==> src/rtl/priority_decoder_stream.sv <==
// Binary-to-one-hot decoder behind a small valid/ready FIFO. Decode happens at push; head is presented one cycle after a push into empty.
// Backpressure: in_ready is registered !full; out_* hold while out_valid && !out_ready.
module priority_decoder_stream #(
  parameter int N_OUT      = 8,
  parameter int CODE_W     = 3,
  parameter int FIFO_DEPTH = 2
) (
  input  logic                          clk,
  input  logic                          rst,
  input  logic                          in_valid,
  output logic                          in_ready,
  input  logic [CODE_W-1:0]             in_code,
  output logic                          out_valid,
  input  logic                          out_ready,
  output logic [N_OUT-1:0]              out_onehot,
  output logic [CODE_W-1:0]             out_code,
  output logic                          out_err,
  output logic [$clog2(FIFO_DEPTH):0]   level
);

  localparam int PW = $clog2(FIFO_DEPTH);
  localparam int LW = PW + 1;
  localparam logic [LW-1:0]     FULL_LVL = LW'(FIFO_DEPTH);
  localparam logic [CODE_W:0]   N_LIMIT  = (CODE_W + 1)'(N_OUT);
  localparam logic [N_OUT-1:0]  ONE_BIT  = N_OUT'(1);

  typedef struct packed {
    logic              err;
    logic [CODE_W-1:0] code;
    logic [N_OUT-1:0]  onehot;
  } entry_t;

  entry_t        mem [FIFO_DEPTH];
  entry_t        din;
  entry_t        head;
  logic [PW-1:0] wr_ptr;
  logic [PW-1:0] rd_ptr;
  logic [LW-1:0] level_nxt;
  logic          push;
  logic          pop;

  assign push      = in_valid && in_ready;
  assign out_valid = (level != '0);
  assign pop       = out_valid && out_ready;

  // Out-of-range codes are flagged rather than aliased onto a lower output.
  always_comb begin
    din      = '0;
    din.code = in_code;
    if ({1'b0, in_code} < N_LIMIT) begin
      din.onehot = ONE_BIT << in_code;
    end else begin
      din.err = 1'b1;
    end
  end

  always_comb begin
    level_nxt = level;
    if (push && !pop) begin
      level_nxt = level + LW'(1);
    end else if (!push && pop) begin
      level_nxt = level - LW'(1);
    end
  end

  always_ff @(posedge clk) begin
    if (rst) begin
      wr_ptr   <= '0;
      rd_ptr   <= '0;
      level    <= '0;
      in_ready <= 1'b0;
    end else begin
      if (push) begin
        wr_ptr <= wr_ptr + PW'(1);
      end
      if (pop) begin
        rd_ptr <= rd_ptr + PW'(1);
      end
      level    <= level_nxt;
      in_ready <= (level_nxt != FULL_LVL);
    end
  end

  // Storage needs no reset: the head is masked whenever the FIFO is empty.
  always_ff @(posedge clk) begin
    if (!rst && push) begin
      mem[wr_ptr] <= din;
    end
  end

  assign head       = out_valid ? mem[rd_ptr] : '0;
  assign out_onehot = head.onehot;
  assign out_code   = head.code;
  assign out_err    = head.err;

endmodule
==> config.mk <==
export PLATFORM = asap7
export DESIGN_NAME = priority_decoder_stream
export DESIGN_NICKNAME = d
export VERILOG_FILES = /design/src/rtl/priority_decoder_stream.sv
export SDC_FILE = /design/constraint.sdc
export NUM_CORES = 1
export LEC_CHECK = 0
export ABC_CLOCK_PERIOD_IN_PS = 720
export BUFFER_PORTS_ARGS = -buffer_cell BUFx2_ASAP7_75t_R
export CAP_MARGIN = 20
export CORE_MARGIN = 1
export CORE_UTILIZATION = 40
export CORNER = WC
export CTS_CLUSTER_DIAMETER = 15
export DETAILED_ROUTE_END_ITERATION = 8
export GPL_TIMING_DRIVEN = 0
export PLACE_DENSITY = 0.63
export SLEW_MARGIN = 10
export SYNTH_ARGS = -nofsm -noshare
export SYNTH_HDL_FRONTEND = slang
export SYNTH_SLANG_ARGS = --single-unit
==> constraint.sdc <==
# times in ps, capacitances in fF
create_clock -name clk -period 720 [get_ports clk]
set_input_delay 144 -clock clk [delete_from_list [all_inputs] [get_ports clk]]
set_output_delay 144 -clock clk [all_outputs]
set_load 3 [all_outputs]
# Yosys cells after proc, flatten, opt, wreduce, memory -nomap -nowiden
# Memories as Yosys holds them, arrays and structs flattened. A register that Yosys moved wholly into a read port is not among the register bits.
# Index checks and enable logic that the tools add are counted.
dict set report classes {
  shifts 1
  mux 7
  reduce_logical 9
  eq_ne 1
  n_addsub 4
}
# operator count
set ops {}
lappend ops {{two-way mux 12 bit} 1}
lappend ops {{<< shifter 1 x 3 -> 8 bit (first input constant)} 1}
lappend ops {{logical AND 1 bit} 5}
lappend ops {{two-way mux 1 bit} 4}
lappend ops {{two-way mux 2 bit} 2}
lappend ops {{logical NOT 1 bit} 3}
lappend ops {{adder 1 bit (second input constant)} 2}
lappend ops {{adder 2 x 1 -> 2 bit (second input constant)} 1}
lappend ops {{!= test 2 bit (second input constant)} 1}
lappend ops {{nonzero test 2 bit} 1}
lappend ops {{subtractor 2 x 1 -> 2 bit (second input constant)} 1}
dict set report word_totals {
  out_inout_bits 16
  wordCells 27
  n_memories 1
  reg_bits 5
  ram_bits 22
}
# name words word_bits read_ports rd_clocked_by_memory_dff write_ports line_no
set memory_table {}
lappend memory_table {mem 2 11 1 1 1 33} ;# entry_t mem [FIFO_DEPTH];

# Depth between registers and ports, before layout
# Gate-level depths: netlist of run 1.
dict set report logic_depth {
  word_depth 6
  mapped_depth 5
  mapped_depth_nobuf 4
}

# Least setup slack after synthesis of run 1
# No wires, ideal clock.
dict set report synth_timing {
  kind {reg-to-output}
  start {register level[1]}
  end {output port out_code[1]}
  n_path_buf 3
  setup_slack_ps 310.0
  path_stages_with_launch 6
  t_required_ps 576.0
  arrival_time_ps 266.0
  cell_sequence {DFFHQNx1 > BUFx3 > NAND2x1 > BUFx3 > OA211x2 > BUFx2}
}
dict set report synth_between {
  elab_chain_cells 2
}
# element line_no
set synth_rtl {}
lappend synth_rtl {{start: declaration} 18} ;# output logic [$clog2(FIFO_DEPTH):0] level
lappend synth_rtl {{start signal: assignment} 79} ;# level <= level_nxt;
lappend synth_rtl {{nonzero test 2 bit} 43} ;# assign out_valid = (level != '0);
lappend synth_rtl {{net out_valid} 13} ;# output logic out_valid,
lappend synth_rtl {{two-way mux 12 bit} 91} ;# assign head = out_valid ? mem[rd_ptr] : '0;
lappend synth_rtl {{end: declaration} 16} ;# output logic [CODE_W-1:0] out_code,
# The timed path passes the listed nets, and every way through them passes these cells.

==> results.sh, run 1 <==
export IMPL_drt_wirelength_per_cell_um=1.496
export IMPL_ant_nets=0
export IMPL_fin_tns_setup_ps=0
export IMPL_holdBufCountCts=0
export IMPL_initial_core_util_pct=41.40
export IMPL_slew_headroom_pct=72.01
export IMPL_crit_top_cell="BUFx2"
export IMPL_dr_max_layer_used="M5"
export IMPL_ios=23
export IMPL_cap_viol_max_count=0
export IMPL_vias_per_cell=5.835
export IMPL_clock_fmax_mhz=1801
export IMPL_drive_gt1_share_pct=42.86
export IMPL_cts_setup_buffers=0
export IMPL_place_inst=244
export IMPL_cts_clk_slew_worst_paths_ps=70
export IMPL_cts_buffers=3
export IMPL_status="complete, no violations"
export IMPL_place_port_buffers=20
export IMPL_grt_start_max_net_pins=16
export IMPL_synth_seq_area_share_pct=39.41
export IMPL_cp_arrival_ps=411
export IMPL_finalClockSkew_ps=5.755
export IMPL_power_leakage_nw=292.4
export IMPL_wl_um=371
export IMPL_cts_tree="done"
export IMPL_rrSetupSlack_ps=398
export IMPL_timing_hold_ws_ps=78.52
export IMPL_root_buffer="BUFx2"
export IMPL_r2r_cells=4
export IMPL_cp_end_kind="output port"
export IMPL_dr_pass1_iters=2
export IMPL_drc_errors=0
export IMPL_die_x_um=9.196
export IMPL_grt_pass1_wl_um=623
export IMPL_timing_final_crit_share_pct=77.13
export IMPL_wl_m2_um=158
export IMPL_place_gp_congestion=0.4927
export IMPL_period_needed_ps=555.3
export IMPL_nets=204
export IMPL_crit_path_max_incr_delay_ps=112
export IMPL_grt_setup_unrepaired="no"
export IMPL_die_y_um=9.196
export IMPL_final_core_util_pct=48.02
export IMPL_start_kind="register"
export IMPL_die_area_um2=84.57
export IMPL_yosys_warnings=1
export IMPL_clk_latency_ps=76
export IMPL_final_cell_mix="BUFx2, NAND2x1, DFFHQNx1"
export IMPL_max_vdd_ir_drop_uv=862.9
export IMPL_track_usage_pct=5.652
export IMPL_synth_seq_cells=28
export IMPL_grt_pass1_vias=1374
export IMPL_cts_resized_gates=0
export IMPL_synth_cells=172
export IMPL_critical_path_endpoint="out_onehot[0]"
export IMPL_num_vias=1447
export IMPL_syn_nets=179
export IMPL_ctsLongestPathBuffers=2
export IMPL_min_path_type="in -> reg"
export IMPL_yosysUniqueCellTypes=22
export IMPL_dr_wl_m3_um=175
export IMPL_grt_overflow=0
export IMPL_syn_area_um2=20.72
export IMPL_finalHoldViolations=0
export IMPL_setup_viol=0
export IMPL_syn_to_final_growth_pct=15.98
export IMPL_r2r_start="in_ready"
export IMPL_min_path_cells=2
export IMPL_htreeDepth=1
export IMPL_r2r_end="mem[1][3]"
export IMPL_path_cells="BUFx2, NAND2x1, OA211x2, BUFx2, BUFx2"
export IMPL_slew_violations=0
export IMPL_fp_row_count=26
export IMPL_path_class="reg -> out"
export IMPL_power_density_nw_per_um2=4267
export IMPL_antenna_cells=0
export IMPL_avgSynthCellArea_um2=0.1205
export IMPL_hpwl_um=267.4
export IMPL_final_cells=248
export IMPL_wl_m4_um=22
export IMPL_coreArea_um2=50.04
export IMPL_worst_pin_slew_ps=89.58
export IMPL_cp_required_ps=576
export IMPL_worstPathMaxFanout=10
export IMPL_final_common_cell="BUFx2"
export IMPL_first_iter_violations=23
export IMPL_cts_sinks=28
export IMPL_crit_slowest_cell="DFFHQNx1"
-- final cells by class --
type | count | area (µm²)
inverters | 21 | 0.9331
plain buffers | 22 | 1.823
repair buffers | 20 | 1.458
tie cells | 1 | 0.04374
multi-input cells | 100 | 9.754
fillers | 303 | 26.01
clock buffers | 4 | 0.3353
well taps | 52 | 1.516
flip-flops and latches | 28 | 8.165
-- cell families (layout without fill, tap and decap cells) --
logic type	count (synthesis)	count (layout)	synth area share, %
compound gates	43	43	22.45
other cells	1	1	0.2111
buf+inv	43	67	13.30
xor+xnor	1	1	0.7741
simple gates	56	56	23.86
flops	28	28	39.41
-- registers in the layout, indices dropped and copies added (netlist names), named ones only --
name      flops
in_ready      1
level         2
mem          22
rd_ptr        1
wr_ptr        1
-- report_power, final --
group          switching [mW]  internal (mW)
sequential            0.00595         0.0506
clock                  0.0107        0.00535
combinational          0.0121         0.0175
total                  0.0287         0.0735
-- how the worst min path moves through the flow --
stage	from	slack [ps]	to
final	rst	79	level[0]
after global routing	rst	75	level[0]
after CTS	rst	76	level[0]
after detailed placement	mem[1][0]	97	mem[1][0]
after global placement	mem[1][9]	97	mem[1][9]
after floorplan	mem[1][8]	95	mem[1][8]
-- critical path, delay by kind of cell, from the launching register on --
family                 cells  cell delay, ps
and+or+nand+nor            1              21
DFF                        1             112
AOI/OAI and AO/OA          1              58
buffers and inverters      3             141
-- routing by layer --
metal	vias to the layer above	GRT usage, %
M1	595	-
M3	61	10.96
M5	0	1.888
M2	773	13.18
M4	18	1.427
M7	-	0
M6	0	0
-- cells in the mapped netlist --
cell / number / area (µm²)
AND2x2: 1 / 0.08748
AND3x1: 11 / 0.9623
AND4x1: 1 / 0.1021
AO21x1: 3 / 0.2624
AO21x2: 1 / 0.1021
AOI211x1: 1 / 0.1750
AOI21x1: 2 / 0.2333
BUFx2: 15 / 1.094
BUFx3: 5 / 0.4374
BUFx6f: 2 / 0.2916
DFFHQNx1: 28 / 8.165
INVx1: 20 / 0.8748
INVx2: 1 / 0.05832
NAND2x1: 33 / 2.887
NOR2x1: 4 / 0.3499
OA211x2: 12 / 1.400
OA21x2: 22 / 2.245
OAI21x1: 2 / 0.2333
OR3x1: 4 / 0.3499
OR4x1: 2 / 0.2041
TIELOx1: 1 / 0.04374
XNOR2x2: 1 / 0.1604
-- metrics by stage --
step | instance area, µm² | worst slack [ps] | power [mW]
floorplan | 20.72 | 310.0 | 0.08338
global placement | 23.69 | 262.4 | 0.08735
detailed placement | 23.69 | 263.9 | 0.08792
CTS | 24.03 | 162.6 | 0.1030
global route | 24.03 | 148.4 | 0.1057
finish | 24.03 | 164.7 | 0.1025
No activity file was read; power rests on OpenSTA's default activity.
==> run 2, diff against run 1 <==
- ABC_CLOCK_PERIOD_IN_PS: 720 -> 485
- PLACE_DENSITY: 0.63 -> 0.65
- clock period: 720 -> 485 ps (I/O delays scaled with it)
==> run 2 against run 1 <==
Net effect: sequential share of layout area shrank 1.1 points; total power grew 48%; register-to-register slack lost 240 ps; via count grew 3.2%; die area is the same; critical endpoint is now out_onehot[6].
==> results.sh, run 2 (synthesis gave the netlist of run 1 again) <==
export IMPL_nets=209
export IMPL_period_needed_ps=474.2
export IMPL_hpwl_um=274.5
export IMPL_power_leakage_nw=318.0
export IMPL_place_inst=244
export IMPL_ios=23
export IMPL_max_flop_register="mem"
export IMPL_slew_violations=0
export IMPL_final_cells=253
export IMPL_fp_row_count=26
export IMPL_power_density_nw_per_um2=6116
export IMPL_drive_gt1_share_pct=44.78
export IMPL_reg_top3="mem x22, level x2"
export IMPL_cp_arrival_ps=377
export IMPL_syn_to_final_growth_pct=19.71
export IMPL_num_vias=1494
export IMPL_setup_viol=0
export IMPL_first_iter_violations=27
export IMPL_crit_slowest_cell="DFFHQNx1"
export IMPL_die_y_um=9.196
export IMPL_die_area_um2=84.57
export IMPL_r2r_cells=4
export IMPL_worst_pin_slew_ps=74.92
export IMPL_cts_clk_slew_worst_paths_ps=75
export IMPL_path_class="reg -> out"
export IMPL_place_port_buffers=20
export IMPL_drt_wirelength_per_cell_um=1.490
export IMPL_grt_pass1_vias=1419
export IMPL_root_buffer="BUFx2"
export IMPL_cp_end_kind="output port"
export IMPL_timing_final_crit_share_pct=97.77
export IMPL_status="complete, no violations"
export IMPL_grt_setup_unrepaired="yes"
export IMPL_die_x_um=9.196
export IMPL_cp_required_ps=388
export IMPL_antenna_cells=0
export IMPL_timing_hold_ws_ps=28.06
export IMPL_pwr_share_comb_pct=30.2
export IMPL_wl_m4_um=25
export IMPL_clock_fmax_mhz=2109
export IMPL_grt_pass1_wl_um=616
export IMPL_worstHoldEndpoint="level[0]"
export IMPL_finalClockSkew_ps=9.237
export IMPL_max_vdd_ir_drop_uv=1725
export IMPL_wl_m2_um=151
export IMPL_largest_reg_flops=22
export IMPL_p_clk_share_pct=14.4
export IMPL_wl_um=377
export IMPL_coreArea_um2=50.04
export IMPL_p_seq_share_pct=55.4
export IMPL_cap_viol_max_count=0
export IMPL_dr_pass1_iters=2
export IMPL_place_gp_congestion=0.5133
export IMPL_cts_sinks=28
export IMPL_min_path_type="in -> reg"
export IMPL_track_usage_pct=5.608
export IMPL_ctsLongestPathBuffers=2
export IMPL_min_path_cells=2
export IMPL_final_cell_mix="NAND2x1, BUFx2, DFFHQNx1"
export IMPL_rrSetupSlack_ps=160
export IMPL_clk_latency_ps=78
export IMPL_drc_errors=0
export IMPL_cts_buffers=3
export IMPL_switchingPower_uw=43.06
export IMPL_start_kind="register"
export IMPL_r2r_start="in_ready"
export IMPL_initial_core_util_pct=41.40
export IMPL_dr_wl_m3_um=184
export IMPL_swShare_pct=28.39
export IMPL_htreeDepth=1
export IMPL_crit_path_max_incr_delay_ps=114
export IMPL_path_cells="BUFx6f, NAND2x1, OA211x2, BUFx2, BUFx3"
export IMPL_cts_tree="done"
export IMPL_grt_overflow=0
export IMPL_vias_per_cell=5.905
export IMPL_worstPathMaxFanout=10
export IMPL_grt_start_max_net_pins=17
export IMPL_min_from="rst"
export IMPL_internal_power_uw=108.3
export IMPL_ant_nets=0
export IMPL_slew_headroom_pct=76.59
export IMPL_r2r_end="mem[0][3]"
export IMPL_finalHoldViolations=0
-- run 2: how the worst max path moves through the flow --
stage                         from             to  slack [ps]  cells past startpoint
after floorplan           level[1]    out_code[1]         122                      5
after global placement    register    out_code[0]          75                      5
after detailed placement  register  out_onehot[6]          75                      5
after CTS                 level[0]  out_onehot[6]           3                      6
after global routing      register  out_onehot[6]          -2                      5
final                     register  out_onehot[6]          11                      5
-- run 2: worst max-delay path, delay by kind of cell, from the launching register on --
family / cells / cell delay (ps)
and+or+nand+nor: 1 / 17
buffers and inverters: 3 / 110
DFF: 1 / 114
AOI/OAI and AO/OA: 1 / 56
-- run 2: what timing repair did --
item / in CTS / in global routing
resized for setup: 7 / 10
hold buffers: 0 / 0
setup buffers: 2 / 3
pin swaps: 0 / 0
endpoints found under the setup margin: 10 / 10
-- run 2: per-layer routing --
metal	GRT usage (%)	part of all wire [%]	vias up
M7	0	0	-
M2	12.17	40	796
M3	11.33	49	74
M4	1.427	6.6	19
M5	2.285	4.0	0
M6	0	0	0
M1	-	-	605
-- run 2: per-stage QoR --
| step | total power, mW | utilization [%] | setup TNS (ps) | area (µm²) | setup slack, ps |
|---|---|---|---|---|---|
| 2_1_floorplan | 0.1237 | - | 0 | 20.72 | 122.0 |
| 3_3_place_gp | 0.1295 | 47.35 | 0 | 23.69 | 75.03 |
| 3_5_place_dp | 0.1304 | 47.35 | 0 | 23.69 | 75.15 |
| 4_1_cts | 0.1513 | 48.83 | 0 | 24.44 | 2.758 |
| 5_1_grt | 0.1566 | 49.56 | -1.890 | 24.80 | -1.890 |
| 6_report | 0.1517 | 49.56 | 0 | 24.80 | 10.81 |
-- run 2: area by class of cell --
type	instances	area (µm²)
inverter	21	0.9331
tap	52	1.516
clock buffer	3	0.2187
tie	1	0.04374
clock inverter	1	0.07290
sequential	28	8.165
timing repair buffer	25	1.954
fill	280	25.24
buffer	22	2.085
multi-input combinational	100	9.812
-- run 2: power by group through the flow --
stage	combinational, mW	clock [mW]	sequential [mW]
floorplan	0.0383	0	0.0854
global placement	0.0435	0	0.0859
detailed placement	0.0443	0	0.0862
CTS	0.0451	0.0221	0.0840
global route	0.0482	0.0236	0.0849
finish	0.0458	0.0219	0.0840
==> run 3, diff against run 2 <==
- BUFFER_PORTS_ARGS: -buffer_cell BUFx2_ASAP7_75t_R -> not set
- DONT_BUFFER_PORTS: not set -> 1
- GPL_TIMING_DRIVEN: 0 -> not set
- PLACE_DENSITY: 0.65 -> 0.61
- SLEW_MARGIN: 10 -> 20
==> run 3 against run 2 <==
Net effect: final cell count fell by 17%; highest routed layer unchanged; combinational power fell by 17%; critical path type unchanged; design area fell by 15%.
==> results.sh, run 3 (synthesis gave the netlist of run 1 again) <==
export IMPL_status="complete, no violations"
export IMPL_fin_tns_setup_ps=0
export IMPL_min_path_cells=1
export IMPL_ctsLongestPathBuffers=2
export IMPL_max_flop_register="mem"
export IMPL_cap_viol_max_count=0
export IMPL_syn_to_final_growth_pct=1.971
export IMPL_cts_clk_slew_worst_paths_ps=71
export IMPL_cp_arrival_ps=354
export IMPL_min_path_type="in -> reg"
export IMPL_track_usage_pct=4.776
export IMPL_drive_gt1_share_pct=29.75
export IMPL_start_kind="register"
export IMPL_die_y_um=9.196
export IMPL_path_class="reg -> out"
export IMPL_clock_fmax_mhz=2215
export IMPL_power_density_nw_per_um2=6728
export IMPL_worstPathMaxFanout=16
export IMPL_coreArea_um2=50.04
export IMPL_min_from="in_code[1]"
export IMPL_max_vdd_ir_drop_uv=1161
export IMPL_grt_overflow=0
export IMPL_power_leakage_nw=224.0
export IMPL_slew_headroom_pct=53.74
export IMPL_final_cell_mix="NAND2x1, DFFHQNx1, OA21x2"
export IMPL_r2r_cells=5
export IMPL_postLayoutCellArea_um2=21.13
export IMPL_first_iter_violations=45
export IMPL_die_x_um=9.196
export IMPL_nets=167
export IMPL_cts_buffers=3
export IMPL_drc_errors=0
export IMPL_dp_slack_ps=102.9
export IMPL_initial_core_util_pct=41.40
export IMPL_r2r_end="mem[0][4]"
export IMPL_reg_top3="mem x22, level x2"
export IMPL_setup_viol=0
export IMPL_placed_area_um2=20.78
export IMPL_die_area_um2=84.57
export IMPL_drt_wirelength_per_cell_um=1.557
export IMPL_num_vias=1228
export IMPL_ios=23
export IMPL_antenna_cells=0
export IMPL_multi_input_area_um2=9.812
export IMPL_period_needed_ps=451.4
export IMPL_slew_violations=0
export IMPL_worstHoldEndpoint="mem[0][9]"
export IMPL_ant_nets=0
export IMPL_worst_pin_slew_ps=148.0
export IMPL_cp_required_ps=388
export IMPL_cts_sinks=28
export IMPL_finalClockSkew_ps=8.681
export IMPL_clk_latency_ps=75
export IMPL_grt_pass1_wl_um=529
export IMPL_dr_pass1_iters=3
export IMPL_timing_final_crit_share_pct=93.07
export IMPL_rrSetupSlack_ps=138
export IMPL_cp_end_kind="output port"
export IMPL_hpwl_um=232.1
export IMPL_largest_reg_flops=22
export IMPL_place_port_buffers=0
export IMPL_place_gp_congestion=0.4829
export IMPL_fill_cells=261
export IMPL_fp_row_count=26
export IMPL_grt_pass1_vias=1185
export IMPL_grt_setup_unrepaired="no"
export IMPL_vias_per_cell=5.848
export IMPL_finalWorstSetupSlack_ps=33.63
export IMPL_final_core_util_pct=42.22
export IMPL_final_common_cell="NAND2x1"
export IMPL_finalHoldViolations=0
export IMPL_r2r_start="wr_ptr"
export IMPL_cts_tree="done"
export IMPL_grt_start_max_net_pins=23
export IMPL_htreeDepth=1
export IMPL_register_area_um2=8.165
export IMPL_wl_um=327
export IMPL_root_buffer="BUFx2"
-- run 3: critical path, cell delays in order (launching register included) --
cell	delay, ps
DFFHQNx1	134
BUFx6f	59
NAND2x1	16
OA211x2	67
-- run 3: how the worst max path moves through the flow --
stage	startpoint	cells past startpoint	endpoint	slack [ps]
6_report	register	3	out_onehot[5]	34
5_1_grt	register	3	out_onehot[1]	16
4_1_cts	level[0]	2	out_onehot[5]	6
3_5_place_dp	level[1]	2	out_onehot[5]	103
3_3_place_gp	level[0]	2	out_onehot[5]	109
2_1_floorplan	level[1]	5	out_code[1]	122
-- run 3: stage by stage --
step / power (mW) / cells / hold slack, ps
after floorplan: 0.1237 / 172 / 88.32
after global placement: 0.1241 / 206 / 89.06
after detailed placement: 0.1245 / 206 / 89.98
after CTS: 0.1430 / 210 / 19.58
after global routing: 0.1468 / 210 / 15.64
final: 0.1421 / 210 / 19.82
-- run 3: area by class of cell --
cell class / instances / area share, %
multi-input combinational: 100 / 46.45
inverter: 21 / 4.417
tie: 1 / 0.2070
tap: 52 / 7.177
timing repair buffer: 5 / 2.070
sequential: 28 / 38.65
clock buffer: 3 / 1.035
-- run 3: repair_timing --
item,CTS,global route
setup buffers,0,0
hold buffers,1,0
endpoints found under the hold margin,1,0
resized for setup,0,1
endpoints found under the setup margin,0,12
-- run 3: power breakdown --
part | total, mW | internal [mW] | leakage [nW] | switching, mW
registers | 0.0843 | 0.0751 | 86.0 | 0.00906
logic | 0.0381 | 0.0225 | 135 | 0.0155
clock network | 0.0198 | 0.00505 | 2.83 | 0.0147
-- run 3: metal layers --
layer / vias to the layer above / share of wire, % / track usage, % / wire length, µm
M2: 640 / 43 / 10.91 / 141
M5: 0 / 6.4 / 2.235 / 21
M1: 520 / - / - / -
M6: 0 / 0 / 0 / 0
M4: 20 / 5.2 / 1.474 / 17
M7: - / 0 / 0 / 0
M3: 48 / 45 / 8.756 / 147
